<file path="config.mk">
export PLATFORM = ihp-sg13g2
export DESIGN_NAME = mastermind_core
export DESIGN_NICKNAME = d
export VERILOG_FILES = /design/src/rtl/mastermind_core.sv
export SDC_FILE = /design/constraint.sdc
export NUM_CORES = 1
export LEC_CHECK = 0
export ABC_AREA = 0
export BUFFER_PORTS_ARGS = -buffer_cell sg13g2_buf_2
export CORE_MARGIN = 20
export CORE_UTILIZATION = 50
export CTS_BUF_LIST = sg13g2_buf_8
export CTS_CLUSTER_SIZE = 6
export DETAILED_ROUTE_END_ITERATION = 8
export PLACE_DENSITY = 0.79
export SLEW_MARGIN = 20
export SYNTH_ARGS = -nofsm -noshare
export SYNTH_HDL_FRONTEND = slang
export SYNTH_SLANG_ARGS = --single-unit
</file>
<file path="constraint.sdc">
create_clock -name clock -period 1.1 [get_ports clock]
set_input_delay 0.165 -clock clock [delete_from_list [all_inputs] [get_ports clock]]
set_output_delay 0.165 -clock clock [all_outputs]
set_load 0.03 [all_outputs]
</file>
<file path="src/rtl/mastermind_core.sv">
// -----------------------------------------------------------------------------
// mastermind_core
//
// Purpose
//   Scoring engine for a Mastermind game. The first press of the enter button
//   loads the secret code word. Each press after that scores the presented
//   guess against the secret, giving exact and partial counts. The game stops
//   on a full match (win) or when the round budget runs out (lose).
//
// Optional feature
//   MASTERMIND_PARTIAL_EN : when defined, partial counts (right symbol, wrong
//                           slot) are computed. When undefined, partial is
//                           tied to 0 and no symbol-count logic is built.
//
// Parameters
//   NUM_SLOTS  : symbol positions per code word
//   SYM_W      : bits per symbol
//   MAX_ROUNDS : guesses allowed per game
//
// Ports
//   clock       in   system clock, rising edge
//   reset       in   asynchronous active-high reset
//   enter_L     in   active-low enter button, already synchronised
//   new_game_L  in   active-low new-game request, synchronous level
//   hMove       in   code word, slot 0 in the lowest SYM_W bits
//   loading     out  high while waiting for the secret word
//   exact       out  slots with the right symbol in the right position
//   partial     out  right symbols in the wrong position
//   round       out  guesses scored this game (saturates at MAX_ROUNDS)
//   hMove_last  out  last scored guess
//   win / lose  out  game outcome flags
//
// State table
//   LOAD  | waiting for the secret word
//   GUESS | scoring guesses
//   WON   | secret matched; presses ignored
//   LOST  | round budget used up; presses ignored
// -----------------------------------------------------------------------------
module mastermind_core #(
    parameter int NUM_SLOTS  = 4,
    parameter int SYM_W      = 4,
    parameter int MAX_ROUNDS = 8
) (
    input  logic                              clock,
    input  logic                              reset,
    input  logic                              enter_L,
    input  logic                              new_game_L,
    input  logic [NUM_SLOTS*SYM_W-1:0]        hMove,
    output logic                              loading,
    output logic [$clog2(NUM_SLOTS+1)-1:0]    exact,
    output logic [$clog2(NUM_SLOTS+1)-1:0]    partial,
    output logic [$clog2(MAX_ROUNDS+1)-1:0]   round,
    output logic [NUM_SLOTS*SYM_W-1:0]        hMove_last,
    output logic                              win,
    output logic                              lose
);

    localparam int WORD_W = NUM_SLOTS * SYM_W;
    localparam int EW     = $clog2(NUM_SLOTS + 1);
    localparam int RW     = $clog2(MAX_ROUNDS + 1);

    typedef enum logic [1:0] {
        S_LOAD  = 2'd0,
        S_GUESS = 2'd1,
        S_WON   = 2'd2,
        S_LOST  = 2'd3
    } state_t;

    state_t              r_state;
    state_t              w_state_next;

    logic                r_enter_q;
    logic [WORD_W-1:0]   r_secret;
    logic [WORD_W-1:0]   r_last;
    logic [EW-1:0]       r_exact;
    logic [EW-1:0]       r_partial;
    logic [RW-1:0]       r_round;

    logic                w_press;
    logic [EW-1:0]       w_exact;
    logic [EW-1:0]       w_partial;
    logic [RW-1:0]       w_round_inc;
    logic                w_full_match;

    // Falling edge of enter_L: high on the previous edge, low now.
    assign w_press = r_enter_q & ~enter_L;

    // Exact matches between the presented word and the stored secret.
    always_comb begin
        w_exact = '0;
        for (int i = 0; i < NUM_SLOTS; i++) begin
            if (hMove[i*SYM_W +: SYM_W] == r_secret[i*SYM_W +: SYM_W]) begin
                w_exact = w_exact + EW'(1);
            end
        end
    end

`ifdef MASTERMIND_PARTIAL_EN
    localparam int NSYM = 2 ** SYM_W;

    // Total symbol overlap is the sum over symbol values of the smaller of the
    // two occurrence counts. Exact hits are part of that overlap, so taking
    // them away leaves the wrong-position matches.
    logic [EW-1:0] w_overlap;

    always_comb begin
        logic [EW-1:0] v_cnt_g;
        logic [EW-1:0] v_cnt_s;
        w_overlap = '0;
        for (int v = 0; v < NSYM; v++) begin
            v_cnt_g = '0;
            v_cnt_s = '0;
            for (int i = 0; i < NUM_SLOTS; i++) begin
                if (hMove[i*SYM_W +: SYM_W] == SYM_W'(v)) begin
                    v_cnt_g = v_cnt_g + EW'(1);
                end
                if (r_secret[i*SYM_W +: SYM_W] == SYM_W'(v)) begin
                    v_cnt_s = v_cnt_s + EW'(1);
                end
            end
            w_overlap = w_overlap + ((v_cnt_g < v_cnt_s) ? v_cnt_g : v_cnt_s);
        end
        w_partial = w_overlap - w_exact;
    end
`else
    assign w_partial = '0;
`endif

    assign w_full_match = (w_exact == EW'(NUM_SLOTS));

    // The round count never wraps, even if scoring were to continue.
    assign w_round_inc = (r_round >= RW'(MAX_ROUNDS)) ? r_round : (r_round + RW'(1));

    always_ff @(posedge clock or posedge reset) begin
        if (reset) begin
            r_state <= S_LOAD;
        end else begin
            r_state <= w_state_next;
        end
    end

    always_comb begin
        w_state_next = r_state;
        if (!new_game_L) begin
            w_state_next = S_LOAD;
        end else begin
            case (r_state)
                S_LOAD: begin
                    if (w_press) begin
                        w_state_next = S_GUESS;
                    end
                end
                S_GUESS: begin
                    if (w_press) begin
                        // A winning guess in the last round still wins.
                        if (w_full_match) begin
                            w_state_next = S_WON;
                        end else if (w_round_inc == RW'(MAX_ROUNDS)) begin
                            w_state_next = S_LOST;
                        end
                    end
                end
                default: begin
                    w_state_next = r_state;
                end
            endcase
        end
    end

    always_ff @(posedge clock or posedge reset) begin
        if (reset) begin
            r_enter_q <= 1'b1;
            r_secret  <= '0;
            r_last    <= '0;
            r_exact   <= '0;
            r_partial <= '0;
            r_round   <= '0;
        end else begin
            r_enter_q <= enter_L;
            if (!new_game_L) begin
                r_secret  <= '0;
                r_last    <= '0;
                r_exact   <= '0;
                r_partial <= '0;
                r_round   <= '0;
            end else if (w_press) begin
                if (r_state == S_LOAD) begin
                    r_secret <= hMove;
                end else if (r_state == S_GUESS) begin
                    r_last    <= hMove;
                    r_exact   <= w_exact;
                    r_partial <= w_partial;
                    r_round   <= w_round_inc;
                end
            end
        end
    end

    assign loading    = (r_state == S_LOAD);
    assign win        = (r_state == S_WON);
    assign lose       = (r_state == S_LOST);
    assign exact      = r_exact;
    assign partial    = r_partial;
    assign round      = r_round;
    assign hMove_last = r_last;

endmodule

</file>
<file path="ihp-sg13g2_excerpts/config.mk">
# Excerpt of ihp-sg13g2/config.mk
# A value set with ?= is a default, which the design's own settings replace.
export DONT_USE_CELLS += \
sg13g2_lgcp_1 \
sg13g2_sighold \
sg13g2_slgcp_1 \
sg13g2_dfrbp_2
export CORE_MARGIN ?= 17.5
export PLACE_DENSITY ?= 0.65
export MIN_ROUTING_LAYER    ?= Metal2
export MAX_ROUTING_LAYER    ?= Metal5
</file>
<file path="ihp-sg13g2_excerpts/tech.lef">
# Excerpt of ihp-sg13g2/lef/sg13g2_tech.lef
LAYER Metal1
  TYPE ROUTING ;
  DIRECTION HORIZONTAL ;
  PITCH 0.42 ;
  WIDTH 0.16 ;
END Metal1
LAYER Metal2
  TYPE ROUTING ;
  DIRECTION VERTICAL ;
  PITCH 0.48 ;
  WIDTH 0.20 ;
END Metal2
LAYER Metal3
  TYPE ROUTING ;
  DIRECTION HORIZONTAL ;
  PITCH 0.42 ;
  WIDTH 0.20 ;
END Metal3
LAYER Metal4
  TYPE ROUTING ;
  DIRECTION VERTICAL ;
  PITCH 0.48 ;
  WIDTH 0.20 ;
END Metal4
LAYER Metal5
  TYPE ROUTING ;
  DIRECTION HORIZONTAL ;
  PITCH 0.42 ;
  WIDTH 0.20 ;
END Metal5
# Excerpt of ihp-sg13g2/lef/sg13g2_stdcell.lef
SITE CoreSite
  CLASS CORE ;
  SIZE 0.48 BY 3.78 ;
END CoreSite
</file>
<file path="ihp-sg13g2_excerpts/setRC.tcl">
# Excerpt of ihp-sg13g2/setRC.tcl
# Resistance in kohm and capacitance in pF, per um of wire. Final timing uses extracted values instead.
set_layer_rc -layer Metal2 -resistance 2.53519E-03 -capacitance 1.69121E-04
set_layer_rc -layer Metal3 -resistance 1.54329E-03 -capacitance 1.82832E-04
set_layer_rc -layer Metal4 -resistance 6.31424E-04 -capacitance 1.66454E-04
set_layer_rc -layer Metal5 -resistance 6.84051E-04 -capacitance 8.57431E-05
set_wire_rc -signal -resistance 2.07259E-03 -capacitance 1.73072E-04
set_wire_rc -clock -resistance 2.48603E-03 -capacitance 1.44812E-04
</file>
<file path="ihp-sg13g2_excerpts/cells.lib">
/* Parts of the Liberty data used for synthesis and timing (excerpt, values as in the source). It
   holds, for a selection of cell families, the type with the most total area after synthesis of run
   1. Some cells of the worst setup path after synthesis of run 1 are included. Some of that path's
   arcs have their delay table, with only the index points near the path's slews and loads. Where
   several tables fit an arc's edges, the slowest sets its delay; tables that set no delay on this
   path are left out. Other cells, attributes and tables are omitted. */
/* ihp-sg13g2/lib/sg13g2_stdcell_typ_1p20V_25C.lib */
library (sg13g2_stdcell_typ_1p20V_25C) {
  delay_model : table_lookup;
  capacitive_load_unit (1,pf);
  leakage_power_unit : "1pW";
  time_unit : "1ns";
  voltage_unit : "1V";
  input_threshold_pct_fall : 50;
  input_threshold_pct_rise : 50;
  nom_temperature : 25;
  nom_voltage : 1.2;
  output_threshold_pct_fall : 50;
  output_threshold_pct_rise : 50;
  slew_lower_threshold_pct_fall : 20;
  slew_lower_threshold_pct_rise : 20;
  slew_upper_threshold_pct_fall : 80;
  slew_upper_threshold_pct_rise : 80;
  operating_conditions (sg13g2_stdcell_typ_1p20V_25C) {
    process : 1;
    temperature : 25;
    voltage : 1.2;
  }
  lu_table_template (TIMING_DELAY_7x7ds1) {
    variable_1 : input_net_transition;
    variable_2 : total_output_net_capacitance;
  }
  cell (sg13g2_a21o_1) {
    area : 12.7008;
    pin (X) {
      direction : "output";
      function : "((A1*A2)+B1)";
      timing () {
        related_pin : "A1";
        timing_sense : positive_unate;
        timing_type : combinational;
        when : "!B1";
        cell_fall (TIMING_DELAY_7x7ds1) {
          index_1 ("0.0186, 0.0966");
          index_2 ("0.001, 0.0234");
          values ( \
            "0.0920313, 0.15567", \
            "0.121914, 0.18623" \
          );
        }
      }
    }
    pin (A1) {
      direction : "input";
      capacitance : 0.00271758;
    }
    pin (A2) {
      direction : "input";
      capacitance : 0.00280734;
    }
    pin (B1) {
      direction : "input";
      capacitance : 0.00263163;
    }
  }
  cell (sg13g2_a21oi_1) {
    area : 9.072;
    cell_leakage_power : 114.477;
    pin (Y) {
      direction : "output";
      function : "!((A1*A2)+B1)";
    }
    pin (A1) {
      direction : "input";
      capacitance : 0.00301392;
    }
    pin (A2) {
      direction : "input";
      capacitance : 0.00304949;
    }
    pin (B1) {
      direction : "input";
      capacitance : 0.00287829;
    }
  }
  cell (sg13g2_a21oi_2) {
    area : 14.5152;
    pin (Y) {
      direction : "output";
      function : "!((A1*A2)+B1)";
      timing () {
        related_pin : "A2";
        timing_sense : negative_unate;
        timing_type : combinational;
        cell_rise (TIMING_DELAY_7x7ds1) {
          index_1 ("0.0186, 0.0966");
          index_2 ("0.001, 0.0468");
          values ( \
            "0.0509954, 0.185723", \
            "0.0785486, 0.218856" \
          );
        }
      }
    }
    pin (A1) {
      direction : "input";
      capacitance : 0.00581304;
    }
    pin (A2) {
      direction : "input";
      capacitance : 0.00608028;
    }
    pin (B1) {
      direction : "input";
      capacitance : 0.00564011;
    }
  }
  cell (sg13g2_buf_1) {
    area : 7.2576;
    cell_leakage_power : 110.317;
    pin (X) {
      direction : "output";
      function : "A";
    }
    pin (A) {
      direction : "input";
      capacitance : 0.00226339;
    }
  }
  cell (sg13g2_dfrbpq_1) {
    area : 48.9888;
    cell_leakage_power : 510.516;
    pin (Q) {
      direction : "output";
      function : "IQ";
      timing () {
        related_pin : "CLK";
        timing_sense : non_unate;
        timing_type : rising_edge;
        cell_rise (TIMING_DELAY_7x7ds1) {
          index_1 ("0.0186, 0.0966, 0.174");
          index_2 ("0.001, 0.0234, 0.039");
          values ( \
            "0.156312, 0.221556, 0.264872", \
            "0.193883, 0.259702, 0.303134", \
            "0.219552, 0.28525, 0.328671" \
          );
        }
      }
    }
    pin (CLK) {
      direction : "input";
      capacitance : 0.00276968;
    }
    pin (D) {
      direction : "input";
      capacitance : 0.00141962;
    }
    pin (RESET_B) {
      direction : "input";
      capacitance : 0.00508666;
    }
    ff (IQ,IQN) {
      clear : "RESET_B'";
      clocked_on : "CLK";
      next_state : "D";
    }
  }
  cell (sg13g2_nand2_1) {
    area : 7.2576;
    cell_leakage_power : 81.2456;
    pin (Y) {
      direction : "output";
      function : "!(A*B)";
    }
    pin (A) {
      direction : "input";
      capacitance : 0.00288593;
    }
    pin (B) {
      direction : "input";
      capacitance : 0.00297812;
    }
  }
  cell (sg13g2_nand4_1) {
    area : 10.8864;
    pin (Y) {
      direction : "output";
      function : "!(A*B*C*D)";
      timing () {
        related_pin : "D";
        timing_sense : negative_unate;
        timing_type : combinational;
        cell_fall (TIMING_DELAY_7x7ds1) {
          index_1 ("0.0186, 0.0966");
          index_2 ("0.001, 0.0234");
          values ( \
            "0.0829563, 0.26089", \
            "0.108794, 0.289985" \
          );
        }
      }
    }
    pin (A) {
      direction : "input";
      capacitance : 0.00287103;
    }
    pin (B) {
      direction : "input";
      capacitance : 0.00301034;
    }
    pin (C) {
      direction : "input";
      capacitance : 0.00302907;
    }
    pin (D) {
      direction : "input";
      capacitance : 0.00299934;
    }
  }
  cell (sg13g2_or4_1) {
    area : 14.5152;
    pin (X) {
      direction : "output";
      function : "(A+B+C+D)";
      timing () {
        related_pin : "A";
        timing_sense : positive_unate;
        timing_type : combinational;
        cell_fall (TIMING_DELAY_7x7ds1) {
          index_1 ("0.174, 0.3294");
          index_2 ("0.001, 0.0234, 0.039");
          values ( \
            "0.231399, 0.318971, 0.360401", \
            "0.259576, 0.349301, 0.391453" \
          );
        }
      }
    }
    pin (A) {
      direction : "input";
      capacitance : 0.00258785;
    }
    pin (B) {
      direction : "input";
      capacitance : 0.00249715;
    }
    pin (C) {
      direction : "input";
      capacitance : 0.00246439;
    }
    pin (D) {
      direction : "input";
      capacitance : 0.00238229;
    }
  }
  cell (sg13g2_xnor2_1) {
    area : 14.5152;
    cell_leakage_power : 194.767;
    pin (Y) {
      direction : "output";
      function : "!(A^B)";
      timing () {
        related_pin : "A";
        timing_sense : positive_unate;
        timing_type : combinational;
        when : "B";
        cell_rise (TIMING_DELAY_7x7ds1) {
          index_1 ("0.0186, 0.0966");
          index_2 ("0.001, 0.0234");
          values ( \
            "0.0729248, 0.140903", \
            "0.10391, 0.172873" \
          );
        }
      }
    }
    pin (A) {
      direction : "input";
      capacitance : 0.00562179;
    }
    pin (B) {
      direction : "input";
      capacitance : 0.00508831;
    }
  }
}
</file>
-- After elaboration in Yosys (flattened, before gate mapping)
Cells that the tools add are included.
Widths: inputs -> output; s select.
- output and inout port bits: 29
- logic and storage cells: 65
- input port bits: 20
- flip-flop bits (word level): 45
- bitwise logic cells: 2
- reduce and logical (&&, ||, !) cells: 4
- muxes and demuxes: 30
- add/subtract/negate cells: 4
- eq/ne operators: 17
- $lt $le $gt $ge: 1
- operator list (operator ; number):
    $mux 16 ; 7
    $mux 3 ; 11
    $mux 4 ; 5
    $eq 4x4->1 ; 4
    $mux 2 ; 5
    $add 3x1->3 const B ; 3
    $ne 2x1->1 const B ; 3
    $add 4x1->4 const B ; 1
    $eq 2x2->1 const B ; 2
    $eq 4x4->1 const B ; 1
    $ge 4x4->1 const B ; 1
    $ne 4x4->1 const B ; 1
    $pmux 2 s2 ; 1
    $reduce_and 4->1 ; 1
    $eq 3x3->1 const B ; 1
    $ne 3x1->1 const B ; 1
    $ne 3x2->1 const B ; 1
    $ne 3x3->1 const B ; 1
    $reduce_and 3->1 ; 1
    $eq 2x1->1 const B ; 1
    $logic_not 2->1 ; 1
    $ne 2x2->1 const B ; 1
    $reduce_and 2->1 ; 1
    $and 1x1->1 ; 1
    other kinds (2) ; 2

-- Logic depth before layout (Yosys ltp)
Gate-level depths: netlist of run 1.
- depth in word-level cells: 13
- mapped depth: 6
- depth with buffers taken out: 5

-- Least setup slack after synthesis of run 1
Ideal clock, no wire load.
- path type: register -> register
- start point: reg r_secret[5]
- end point: reg r_state[1]
- data arrival time: 0.953 ns
- setup time: 0.124 ns
- buffers on the path: 0
- period minus slack after synthesis: 1.077 ns
- cell stages (with the launch flop): 6
- slack: 0.023 ns
- required time: 0.976 ns
- cells stage by stage: dfrbpq_1 -> xnor2_1 -> nand4_1 -> or4_1 -> a21o_1 -> a21oi_2
- word-level cells in the longest chain between the ends: 11
- elaborated cells between the ends (all ways): 13
- classes of those cells: add/sub (2); eq/ne (3); mux (7); reduce/logical (1)
- ends and longest elaborated chain (item ; RTL line ; RTL):
    start, declared ; 73 ; logic [WORD_W-1:0] r_secret;
    start signal, assigned ; 188 ; r_secret <= hMove;
    $eq 4x4->1 * ; 92 ; if (hMove[i*SYM_W +: SYM_W] == r_secret[i*SYM_W +: SYM_W]) begin
    $mux 3 * ; 92 ;
    $add 3x1->3 ; 93 ; w_exact = w_exact + EW'(1);
    $mux 3 * ; 92 ;
    $add 3x1->3 ; 93 ;
    $mux 3 * ; 92 ;
    $eq 3x3->1 * ; 129 ; assign w_full_match = (w_exact == EW'(NUM_SLOTS));
    $mux 2 ; 156 ; if (w_full_match) begin
    $mux 2 ; 154 ; if (w_press) begin
    $pmux 2 s2 ; 147 ; case (r_state)
    $mux 2 ; 144 ; if (!new_game_L) begin
    end signal, assigned ; 138 ; r_state <= w_state_next;
    end, declared ; 69 ; state_t r_state;
Mark *: on every way between the ends. The rest lies on a longest branch, timed or not. The select of a mux whose other input is x is not followed.
A chain may end at the register's enable or synchronous reset.

-- Worst setup path in the final report of run 1
- start point: reg r_secret[5]
- end point: reg r_exact[2] (netlist: exact[2])
- word-level cells in the longest chain between the ends: 10
- ends and longest elaborated chain (item ; RTL line ; RTL):
    $eq 4x4->1 * ; 92 ;
    $mux 3 * ; 92 ;
    $add 3x1->3 ; 93 ;
    $mux 3 * ; 92 ;
    $add 3x1->3 ; 93 ;
    $mux 3 * ; 92 ;
    $mux 3 * ; 189 ; end else if (r_state == S_GUESS) begin
    $mux 3 * ; 187 ; if (r_state == S_LOAD) begin
    $mux 3 * ; 186 ; end else if (w_press) begin
    $mux 3 * ; 180 ; if (!new_game_L) begin
    end signal, assigned ; 191 ; r_exact <= w_exact;
    end, declared ; 75 ; logic [EW-1:0] r_exact;
Marks and branches as above.

-- The excerpt's cells in the synthesized netlist of run 1
- instances and area (cell ; number ; area of all instances (µm²)):
    dfrbpq_1 ; 42 ; 2057.5
    nand2_1 ; 55 ; 399.2
    a21oi_1 ; 34 ; 308.4
    xnor2_1 ; 20 ; 290.3
    buf_1 ; 12 ; 87.1
    nand4_1 ; 5 ; 54.4
    a21oi_2 ; 1 ; 14.5
    or4_1 ; 1 ; 14.5
    a21o_1 ; 1 ; 12.7
    types not in the excerpt (14) ; 55 ; 482.6
    all cells ; 226 ; 3721.3

-- Slew, load and delay along the worst setup path after synthesis of run 1
Ideal clock, no wire load.
- path type: register -> register
- launch clock arrival: 0.0000 ns
- arcs (cell ; arc ; edges ; slew at the input (ns) ; load capacitance (pF) ; cell delay (ns)):
    dfrbpq_1 ; CLK to Q ; rise to rise ; 0.0000 ; 0.0088 ; 0.1700
    xnor2_1 ; A to Y ; rise to rise ; 0.0471 ; 0.0031 ; 0.0907
    nand4_1 ; D to Y ; rise to fall ; 0.0585 ; 0.0171 ; 0.2255
    or4_1 ; A to X ; fall to fall ; 0.2205 ; 0.0116 ; 0.2818
    a21o_1 ; A1 to X ; fall to fall ; 0.0712 ; 0.0060 ; 0.1264
    a21oi_2 ; A2 to Y ; fall to rise ; 0.0366 ; 0.0014 ; 0.0586
- data arrival time: 0.9530 ns
- required time: 0.9756 ns
- slack: 0.0226 ns

==> reports/metrics.csv, run 1 <==
metric,value,unit
status,"finished, final reports clean",
DPL Wire Length,5.75,mm
sw frac,16.6,%
Static Leak,176,nW
First-pass DRT Iterations,4,
Clk pwr share,29.8,%
fill count,380,
Yosys top cell area share,55.3,%
sequential element share of the synthesized area,55.3,%
hold depth,2,
largest area contributor in the netlist,dfrbpq_1,
final WL,7.49,mm
area grow syn2layout,27.0,%
critical path class,reg2reg,
most used flip-flop cell after synthesis,dfrbpq_1,
largest net degree at the start of global routing,9,
tap cells,0,
die width,126,um
final RePlAce weighted congestion,0.486,
cts bufs inserted,9,
Critical Path Source Type,flip-flop,
"Max FO, Critical Path",4,
Worst-path clk slew,30,ps
Initial Utilization,52.1,%
Syn Inst Count,226,
area occupied by multi-input gates,1530,um2
f_max,0.941,GHz
via count,1758,
PnR Total Power,3.43,mW
CP cell instances,xnor2_1 > nand4_1 > buf_2 > or4_1 > o21ai_1 > and2_1,
Clock Skews,1.86,ps
mean post-synth cell area,16.5,um2
port buffer count,45,
WP depth,6,
ANT cells,0,
Sequential Area,2070,um2
clock tree sinks,42,
Worst-Margin Slew,238,ps
hold path start,enter_L,
remaining antenna violation count after routing,0,
max incr delay on CP,240,ps
chip height,126,um
r2r worst-path depth,6,
First DRT Iteration DRCs,118,
setup TNS,0,ps
Root Buffer,buf_8,
Pwr Density,726,nW/um2
CP Capture Type,flip-flop,
DRC Markers,0,
r2r endpoint,exact[2],
worst path bufs/invs,1,
share of cells above drive strength 1,24.1,%
CP arrival,1120,ps
Max-slew headroom,90.5,%
worst r2r src,r_secret[5],
Internal,2.86,mW
WP data required,1160,ps
Synthesis Warnings,1,
Post-CTS Hold Buffers,0,
worst setup path end,exact[2],
Synth Register Bits,42,
Synth top cells by count,"nand2_1, dfrbpq_1, a21oi_1, xnor2_1, nand2b_1",
final net count,335,
"count leader, synth",nand2_1,
die footprint,15900,um2
Synth area leaders,"dfrbpq_1, nand2_1, a21oi_1",
reg-to-reg setup timing slack,40,ps
slowest stage cell on the critical path,or4_1,
combinational share of power,7.8,%
H-Tree Depth,3,
initial antenna violation count,0,
switching power,569,uW
Max VDD drop,7.89,mV
worst hold path class,in2reg,
max-fanout violation count,0,
Tmin final,1060,ps
Reg power frac,62.4,%
CP top delay family,simple AND/OR/NAND/NOR gates,
CTS max path bufs,2,
Max Cap Viol,0,
Rows,22,
count of cell types in the netlist,23,
DR WL/cell,23.5,um
Final period util,96.6,%
grt ovf,0,
Final Slew Violations,0,
CTS tree,built,
Final Hold Viols,0,
Total Routing Usage GR,6.75,%
drt via density,5.51,
core area,7150,um2
Ports,49,
Final WS setup,37.8,ps
Setup Viol. Count Final,0,
RSZ-0062 raised after global routing,true,
area of the mapped netlist,3720,um2
latest clock arrival within the worst-skew pair,170,ps
vias in the first global route,1812,
Place WS,-31.6,ps
Critical Path Source,r_secret[5],
first-pass GRT wire length,11.8,mm
-- flip-flops by register name, indices dropped and copies added, names as in the netlist --
name	count
round	4
hMove_last	16
r_state	2
exact	3
r_secret	16
r_enter_q	1
-- cell type report --
class                   count  area share [%]
repair buffers             90            17.5
inverters                   6           0.730
tie cells                   3           0.461
clock buffers               9            4.49
multi-input cells         163            32.3
flip-flops and latches     42            43.8
clock inverters             6           0.691
-- layer usage --
metal   wire (um)  vias up  track usage, %
Metal1          -      948               -
Metal2       4380      794            18.3
Metal3       3010       16            9.83
Metal4        101        0               0
Metal5          0        -               0
-- cell usage in the layout (no fill, tap or decap) --
cell	n
nand4_1	5
inv_1	11
nand2b_1	16
xnor2_1	20
or4_1	1
a21oi_1	34
buf_2	51
buf_4	2
o21ai_1	6
and4_1	1
nor4_1	1
buf_1	33
nand2_1	55
dfrbpq_1	35
dfrbpq_2	7
nand3b_1	1
and2_2	1
a21o_1	1
and2_1	3
nor3_2	1
nor2_1	8
buf_8	13
xor2_1	2
nor2b_1	2
inv_2	1
nand3_1	4
a21oi_2	1
tielo	3
-- cell families (layout without fill, tap and decap cells) --
logic type / Yosys count / in the layout / share of synthesized area [%]
simple gates: 99 / 99 / 21.7
compound gates: 42 / 42 / 10.5
flops: 42 / 42 / 55.3
xor+xnor: 22 / 22 / 8.58
buf+inv: 20 / 111 / 3.71
other cells: 1 / 3 / 0.195
-- worst min-delay path by stage --
| stage | to | slack, ps |
|---|---|---|
| after global routing | r_enter_q | 110 |
| after floorplan | r_enter_q | 220 |
| after global placement | hMove_last[15] | 290 |
| after CTS | r_enter_q | 110 |
| final | r_enter_q | 130 |
| after detailed placement | hMove_last[12] | 290 |
-- through the flow --
stage | util, % | cells | area (um2) | hold WS [ps]
detailed placement | 62.0 | 301 | 4430 | 288
CTS | 65.4 | 316 | 4680 | 111
finish | 66.1 | 319 | 4720 | 129
global placement | 62.0 | 301 | 4430 | 285
floorplan | - | 228 | 3740 | 224
global route | 66.1 | 319 | 4720 | 112
-- repair_timing --
item | CTS | global route
setup buffers | 0 | 3
resized for setup | 0 | 11
pin swaps | 1 | 9
endpoints found under the setup margin | 1 | 35
-- power by group through the flow --
stage	Clock, mW	Sequential [mW]	Combinational (mW)
floorplan	0	2.16	0.134
global placement	0	2.15	0.254
detailed placement	0	2.16	0.262
CTS	1.04	2.14	0.264
global route	1.11	2.14	0.293
finish	1.02	2.14	0.268
No activity file was read; power rests on OpenSTA's default activity.
==> inputs of run 2 (changes only) <==
--- a/config.mk
+++ b/config.mk
@@ -12,6 +12,7 @@
 export CTS_BUF_LIST = sg13g2_buf_8
 export CTS_CLUSTER_SIZE = 6
 export DETAILED_ROUTE_END_ITERATION = 8
+export MAX_ROUTING_LAYER = Metal4
 export PLACE_DENSITY = 0.79
 export SLEW_MARGIN = 20
 export SYNTH_ARGS = -nofsm -noshare
==> run 2 against run 1 <==
Net effect: worst setup slack better by 3.0 ps; clock power hardly changed; sequential cell count stayed put; critical endpoint is now r_state[1]; hold slack worse by 2.9 ps; sequential share of layout area stayed put; global-route usage is 2.7 points higher; largest cell class unchanged; clock skew hardly changed; combinational power hardly changed; critical path depth stayed put; highest routed layer unchanged; register-to-register slack hardly changed.
==> reports/metrics.csv, run 2 (same netlist as run 1, synthesis figures left out) <==
metric,value,unit,change
remaining antenna violation count after routing,0,,unchanged
Total Routing Usage GR,9.41,%,+2.7 points
ANT cells,0,,unchanged
CP arrival,1110,ps,about the same
hold path start,enter_L,,
r2r worst-path depth,6,,unchanged
setup TNS,0,ps,unchanged
port buffer count,45,,unchanged
design area,4720,um2,unchanged
CTS tree,built,,
WL Metal2,4.46,mm,+1.9%
"Max FO, Critical Path",4,,unchanged
busiest layer in global routing,Metal2,,
final net count,335,,unchanged
hold depth,2,,unchanged
vias in the first global route,1835,,+1.3%
cell area after placement,4430,um2,unchanged
Ports,49,,unchanged
Metal4 Usage GRT,0,%,unchanged
CP Capture Type,flip-flop,,
final WL,7.53,mm,+0.45%
grt ovf,0,,unchanged
slowest stage cell on the critical path,or4_1,,
status,"finished, final reports clean",,
DR WL/cell,23.6,um,+0.45%
Initial Utilization,52.1,%,unchanged
Max-slew headroom,90.4,%,-0.15 points
Root Buffer,buf_8,,
worst hold path class,in2reg,,
Rows,22,,unchanged
die width,126,um,unchanged
Final period util,96.3,%,-0.27 points
via count,1750,,-0.46%
area grow syn2layout,27.0,%,unchanged
tap cells,0,,unchanged
Critical Path Source,r_secret[5],,
Worst-Margin Slew,241,ps,+3.73 ps
WP depth,6,,unchanged
DR WL Metal4,27,um,-73%
critical path class,reg2reg,,
f_max,0.944,GHz,+0.28%
Static Leak,176,nW,unchanged
DRC Markers,0,,unchanged
RSZ-0062 raised after global routing,true,,
Worst-path clk slew,30,ps,about the same
final RePlAce weighted congestion,0.598,,+23%
Max Cap Viol,0,,unchanged
DPL Wire Length,5.75,mm,unchanged
Max VDD drop,7.85,mV,-0.50%
H-Tree Depth,3,,unchanged
Pwr Density,727,nW/um2,+0.17%
clock tree sinks,42,,unchanged
drt via density,5.49,,-0.46%
latest clock arrival within the worst-skew pair,170,ps,about the same
Post-CTS Hold Buffers,0,,unchanged
max incr delay on CP,240,ps,about the same
core area,7150,um2,unchanged
routing usage on Metal2,18.2,%,-0.030 points
First DRT Iteration DRCs,115,,-2.5%
CTS max path bufs,2,,unchanged
max-fanout violation count,0,,unchanged
CP top delay family,simple AND/OR/NAND/NOR gates,,
Final Slew Violations,0,,unchanged
Clock Skews,2.10,ps,+0.237 ps
first-pass GRT wire length,11.8,mm,unchanged
Metal3 wire len,3.04,mm,+0.86%
share of cells above drive strength 1,24.1,%,unchanged
initial antenna violation count,0,,unchanged
Metal3 Use GR,9.83,%,unchanged
Final Hold Viols,0,,unchanged
PnR Total Power,3.44,mW,+0.17%
First-pass DRT Iterations,4,,unchanged
Critical Path Source Type,flip-flop,,
worst path bufs/invs,1,,unchanged
Tmin final,1060,ps,-2.96 ps
"most common cell after layout, fill and taps aside",nand2_1,,
largest net degree at the start of global routing,9,,unchanged
cts bufs inserted,9,,unchanged
die footprint,15900,um2,unchanged
most frequent cells in the layout,"nand2_1, buf_2, dfrbpq_1",,
chip height,126,um,unchanged
Setup Viol. Count Final,0,,unchanged
WP data required,1150,ps,about the same
CP cell instances,xnor2_1 > nand4_1 > buf_2 > or4_1 > a21o_1 > a21oi_2,,
worst r2r src,r_secret[5],,
[run 2: cell counts in the layout (fill, tap and decap cells not counted)]
Identical to the previous run, type by type.
[run 2: power by group]
part / total, mW / switching (mW) / internal (mW)
clock: 1.03 / 0.409 / 0.617
combinational: 0.268 / 0.147 / 0.121
sequential: 2.14 / 0.0193 / 2.12
total: 3.44 / 0.575 / 2.86
[run 2: worst paths after layout]
path | endpoint | slack [ps]
setup reg to reg | r_state[1] | 40
min in group asynchronous | r_secret[10] | 260
setup / recovery | r_state[1] | 40
max in group asynchronous | hMove_last[13] | 520
hold reg to reg | hMove_last[12] | 290
hold / removal | r_enter_q | 130
[run 2: per-stage QoR]
stage	hold WS [ps]	cells	worst slack, ps	util, %
after floorplan	224	228	22.6	-
after global placement	285	301	-24.5	62.0
after detailed placement	288	301	-31.6	62.0
after CTS	111	316	0.784	65.4
after global routing	112	319	-33.8	66.1
final	126	319	40.7	66.1
[run 2: final cells by class]
cell class | instances | area (um2)
clock buffer | 9 | 212
fill | 380 | 2420
timing repair buffer | 90 | 826
tie | 3 | 21.8
sequential | 42 | 2070
multi-input combinational | 163 | 1530
inverter | 6 | 34.5
clock inverter | 6 | 32.7
[run 2: routing by layer]
metal,part of all wire (%),vias to the layer above
Metal1,-,949
Metal2,59,791
Metal3,40,10
Metal4,0.36,0
Metal5,0,-
[run 2: repair_timing]
| action | in CTS | in global routing |
|---|---|---|
| setup buffers | 0 | 3 |
| pin swaps | 1 | 9 |
| endpoints found under the hold margin | 0 | 0 |
| setup endpoints to repair | 1 | 35 |
| gates resized for setup | 0 | 11 |
==> inputs of run 3 (changes only) <==
--- a/config.mk
+++ b/config.mk
@@ -13,7 +13,7 @@
 export CTS_CLUSTER_SIZE = 6
 export DETAILED_ROUTE_END_ITERATION = 8
 export MAX_ROUTING_LAYER = Metal4
-export PLACE_DENSITY = 0.79
+export PLACE_DENSITY_LB_ADDON = 0.05
 export SLEW_MARGIN = 20
 export SYNTH_ARGS = -nofsm -noshare
 export SYNTH_HDL_FRONTEND = slang
==> run 3 against run 2 <==
Net effect: core utilization up 0.15 points; cell area rose by 0.23%; global-route usage decreased by 0.55 points; register-to-register slack is essentially flat; worst setup slack got worse by 11 ps; highest routed layer unchanged; sequential share of layout area is 0.29 points lower; final cell count increased by 1.6%; largest power group unchanged.
==> reports/metrics.csv, run 3 (same netlist as run 1, synthesis figures left out) <==
metric,value,unit,change
worst r2r src,r_secret[6],,
Critical Path Source,r_secret[6],,
combinational share of power,7.6,%,-0.2 points
Final Slew Violations,0,,unchanged
CP arrival,1120,ps,about the same
reg-to-reg setup timing slack,30,ps,about the same
Reg power frac,62.7,%,+0.4 points
Sequential Area,2060,um2,-0.44%
Post-CTS Hold Buffers,0,,unchanged
critical path class,reg2reg,,
Ports,49,,unchanged
die footprint,15900,um2,unchanged
core area,7150,um2,unchanged
first-pass GRT wire length,11.2,mm,-5.3%
Final Hold Viols,0,,unchanged
sw frac,16.3,%,-0.45 points
largest net degree at the start of global routing,9,,unchanged
status,"finished, final reports clean",,
area occupied by multi-input gates,1530,um2,unchanged
final WL,6.97,mm,-7.4%
Metal3 Use GR,10.2,%,+0.40 points
RSZ-0062 raised after global routing,true,,
cts bufs inserted,9,,unchanged
via count,1695,,-3.1%
drt via density,5.23,,-4.6%
Tmin final,1070,ps,+10.5 ps
First-pass DRT Iterations,4,,unchanged
WP data required,1150,ps,about the same
Rows,22,,unchanged
clock tree sinks,42,,unchanged
remaining antenna violation count after routing,0,,unchanged
Clk pwr share,29.7,%,-0.2 points
Clock Skews,1.88,ps,-0.219 ps
Worst-Margin Slew,158,ps,-83.5 ps
initial antenna violation count,0,,unchanged
die width,126,um,unchanged
Final Core Density,66.3,%,+0.15 points
Root Buffer,buf_8,,
ANT cells,0,,unchanged
"most common cell after layout, fill and taps aside",buf_2,,
Place WS,-56.7,ps,-25.0 ps
Total Routing Usage GR,8.86,%,-0.55 points
Static Leak,174,nW,-1.2%
fill count,384,,+1.1%
latest clock arrival within the worst-skew pair,170,ps,about the same
routing usage on Metal2,15.9,%,-2.4 points
Initial Utilization,52.1,%,unchanged
grt ovf,0,,unchanged
share of cells above drive strength 1,23.5,%,-0.68 points
f_max,0.935,GHz,-0.99%
worst hold path class,in2reg,,
Internal,2.86,mW,-0.17%
DPL Wire Length,5.53,mm,-3.9%
final RePlAce weighted congestion,0.628,,+5.1%
vias in the first global route,1827,,-0.44%
r2r endpoint,r_state[1],,
First DRT Iteration DRCs,70,,-39%
worst setup path end,r_state[1],,
H-Tree Depth,3,,unchanged
Max-slew headroom,93.7,%,+3.3 points
tap cells,0,,unchanged
hold depth,2,,unchanged
port buffer count,45,,unchanged
Setup Viol. Count Final,0,,unchanged
switching power,556,uW,-3.4%
DR WL/cell,21.5,um,-8.8%
area grow syn2layout,27.3,%,
Max Cap Viol,0,,unchanged
Critical Path Source Type,flip-flop,,
DRC Markers,0,,unchanged
Final WS setup,30.2,ps,-10.5 ps
CP Capture Type,flip-flop,,
r2r worst-path depth,6,,unchanged
final net count,340,,+1.5%
Pwr Density,721,nW/um2,-0.93%
busiest layer in global routing,Metal2,,
Final period util,97.3,%,+0.96 points
CTS tree,built,,
Metal4 Usage GRT,0,%,unchanged
max-fanout violation count,0,,unchanged
CTS max path bufs,2,,unchanged
Worst-path clk slew,30,ps,about the same
chip height,126,um,unchanged
"Max FO, Critical Path",4,,unchanged
most frequent cells in the layout,"buf_2, nand2_1, dfrbpq_1",,
Max VDD drop,6.48,mV,-17%
run 3: through the flow:
stage	cells	hold slack (ps)	power (mW)	setup TNS [ps]	area (um2)
finish	324	129	3.41	0	4740
detailed placement	303	292	2.41	-161	4430
floorplan	228	224	2.29	0	3740
global placement	303	285	2.41	-95.6	4430
global route	324	124	3.53	-149	4740
CTS	319	113	3.43	0	4680
run 3: worst min-delay path by stage:
stage / from / endpoint
finish: enter_L / r_enter_q
detailed placement: hMove_last[6] / hMove_last[6]
global placement: hMove_last[4] / hMove_last[4]
CTS: enter_L / r_enter_q
global route: enter_L / r_enter_q
floorplan: enter_L / r_enter_q
run 3: layer usage:
layer | wire, um | vias up | share of wire (%)
Metal1 | - | 961 | -
Metal2 | 3820 | 725 | 55
Metal3 | 3100 | 9 | 44
Metal4 | 56 | 0 | 0.80
Metal5 | 0 | - | 0
run 3: what timing repair did:
action | CTS | global route
setup endpoints to repair | 2 | 21
pin swaps | 2 | 14
gates resized for setup | 0 | 7
setup buffers | 1 | 5
run 3: layout make-up:
cell class | count | area share (%)
clock buffers | 9 | 4.48
repair buffers | 95 | 17.9
flip-flops and latches | 42 | 43.5
clock inverters | 6 | 0.690
multi-input cells | 163 | 32.3
inverters | 6 | 0.728
tie cells | 3 | 0.460
run 3: worst max-delay path: stages (launching register included):
cell and delay [ps]:
dfrbpq_1 190, xnor2_1 90, nand4_1 120, buf_2 110, or4_1 240, a21o_1 140
a21oi_2 50
run 3: power by group through the flow:
| stage | combinational [mW] | sequential [mW] | clock, mW |
|---|---|---|---|
| final | 0.260 | 2.14 | 1.01 |
| after global routing | 0.289 | 2.14 | 1.10 |
| after CTS | 0.257 | 2.14 | 1.04 |
| after detailed placement | 0.255 | 2.16 | 0 |
| after global placement | 0.252 | 2.15 | 0 |
| after floorplan | 0.134 | 2.16 | 0 |
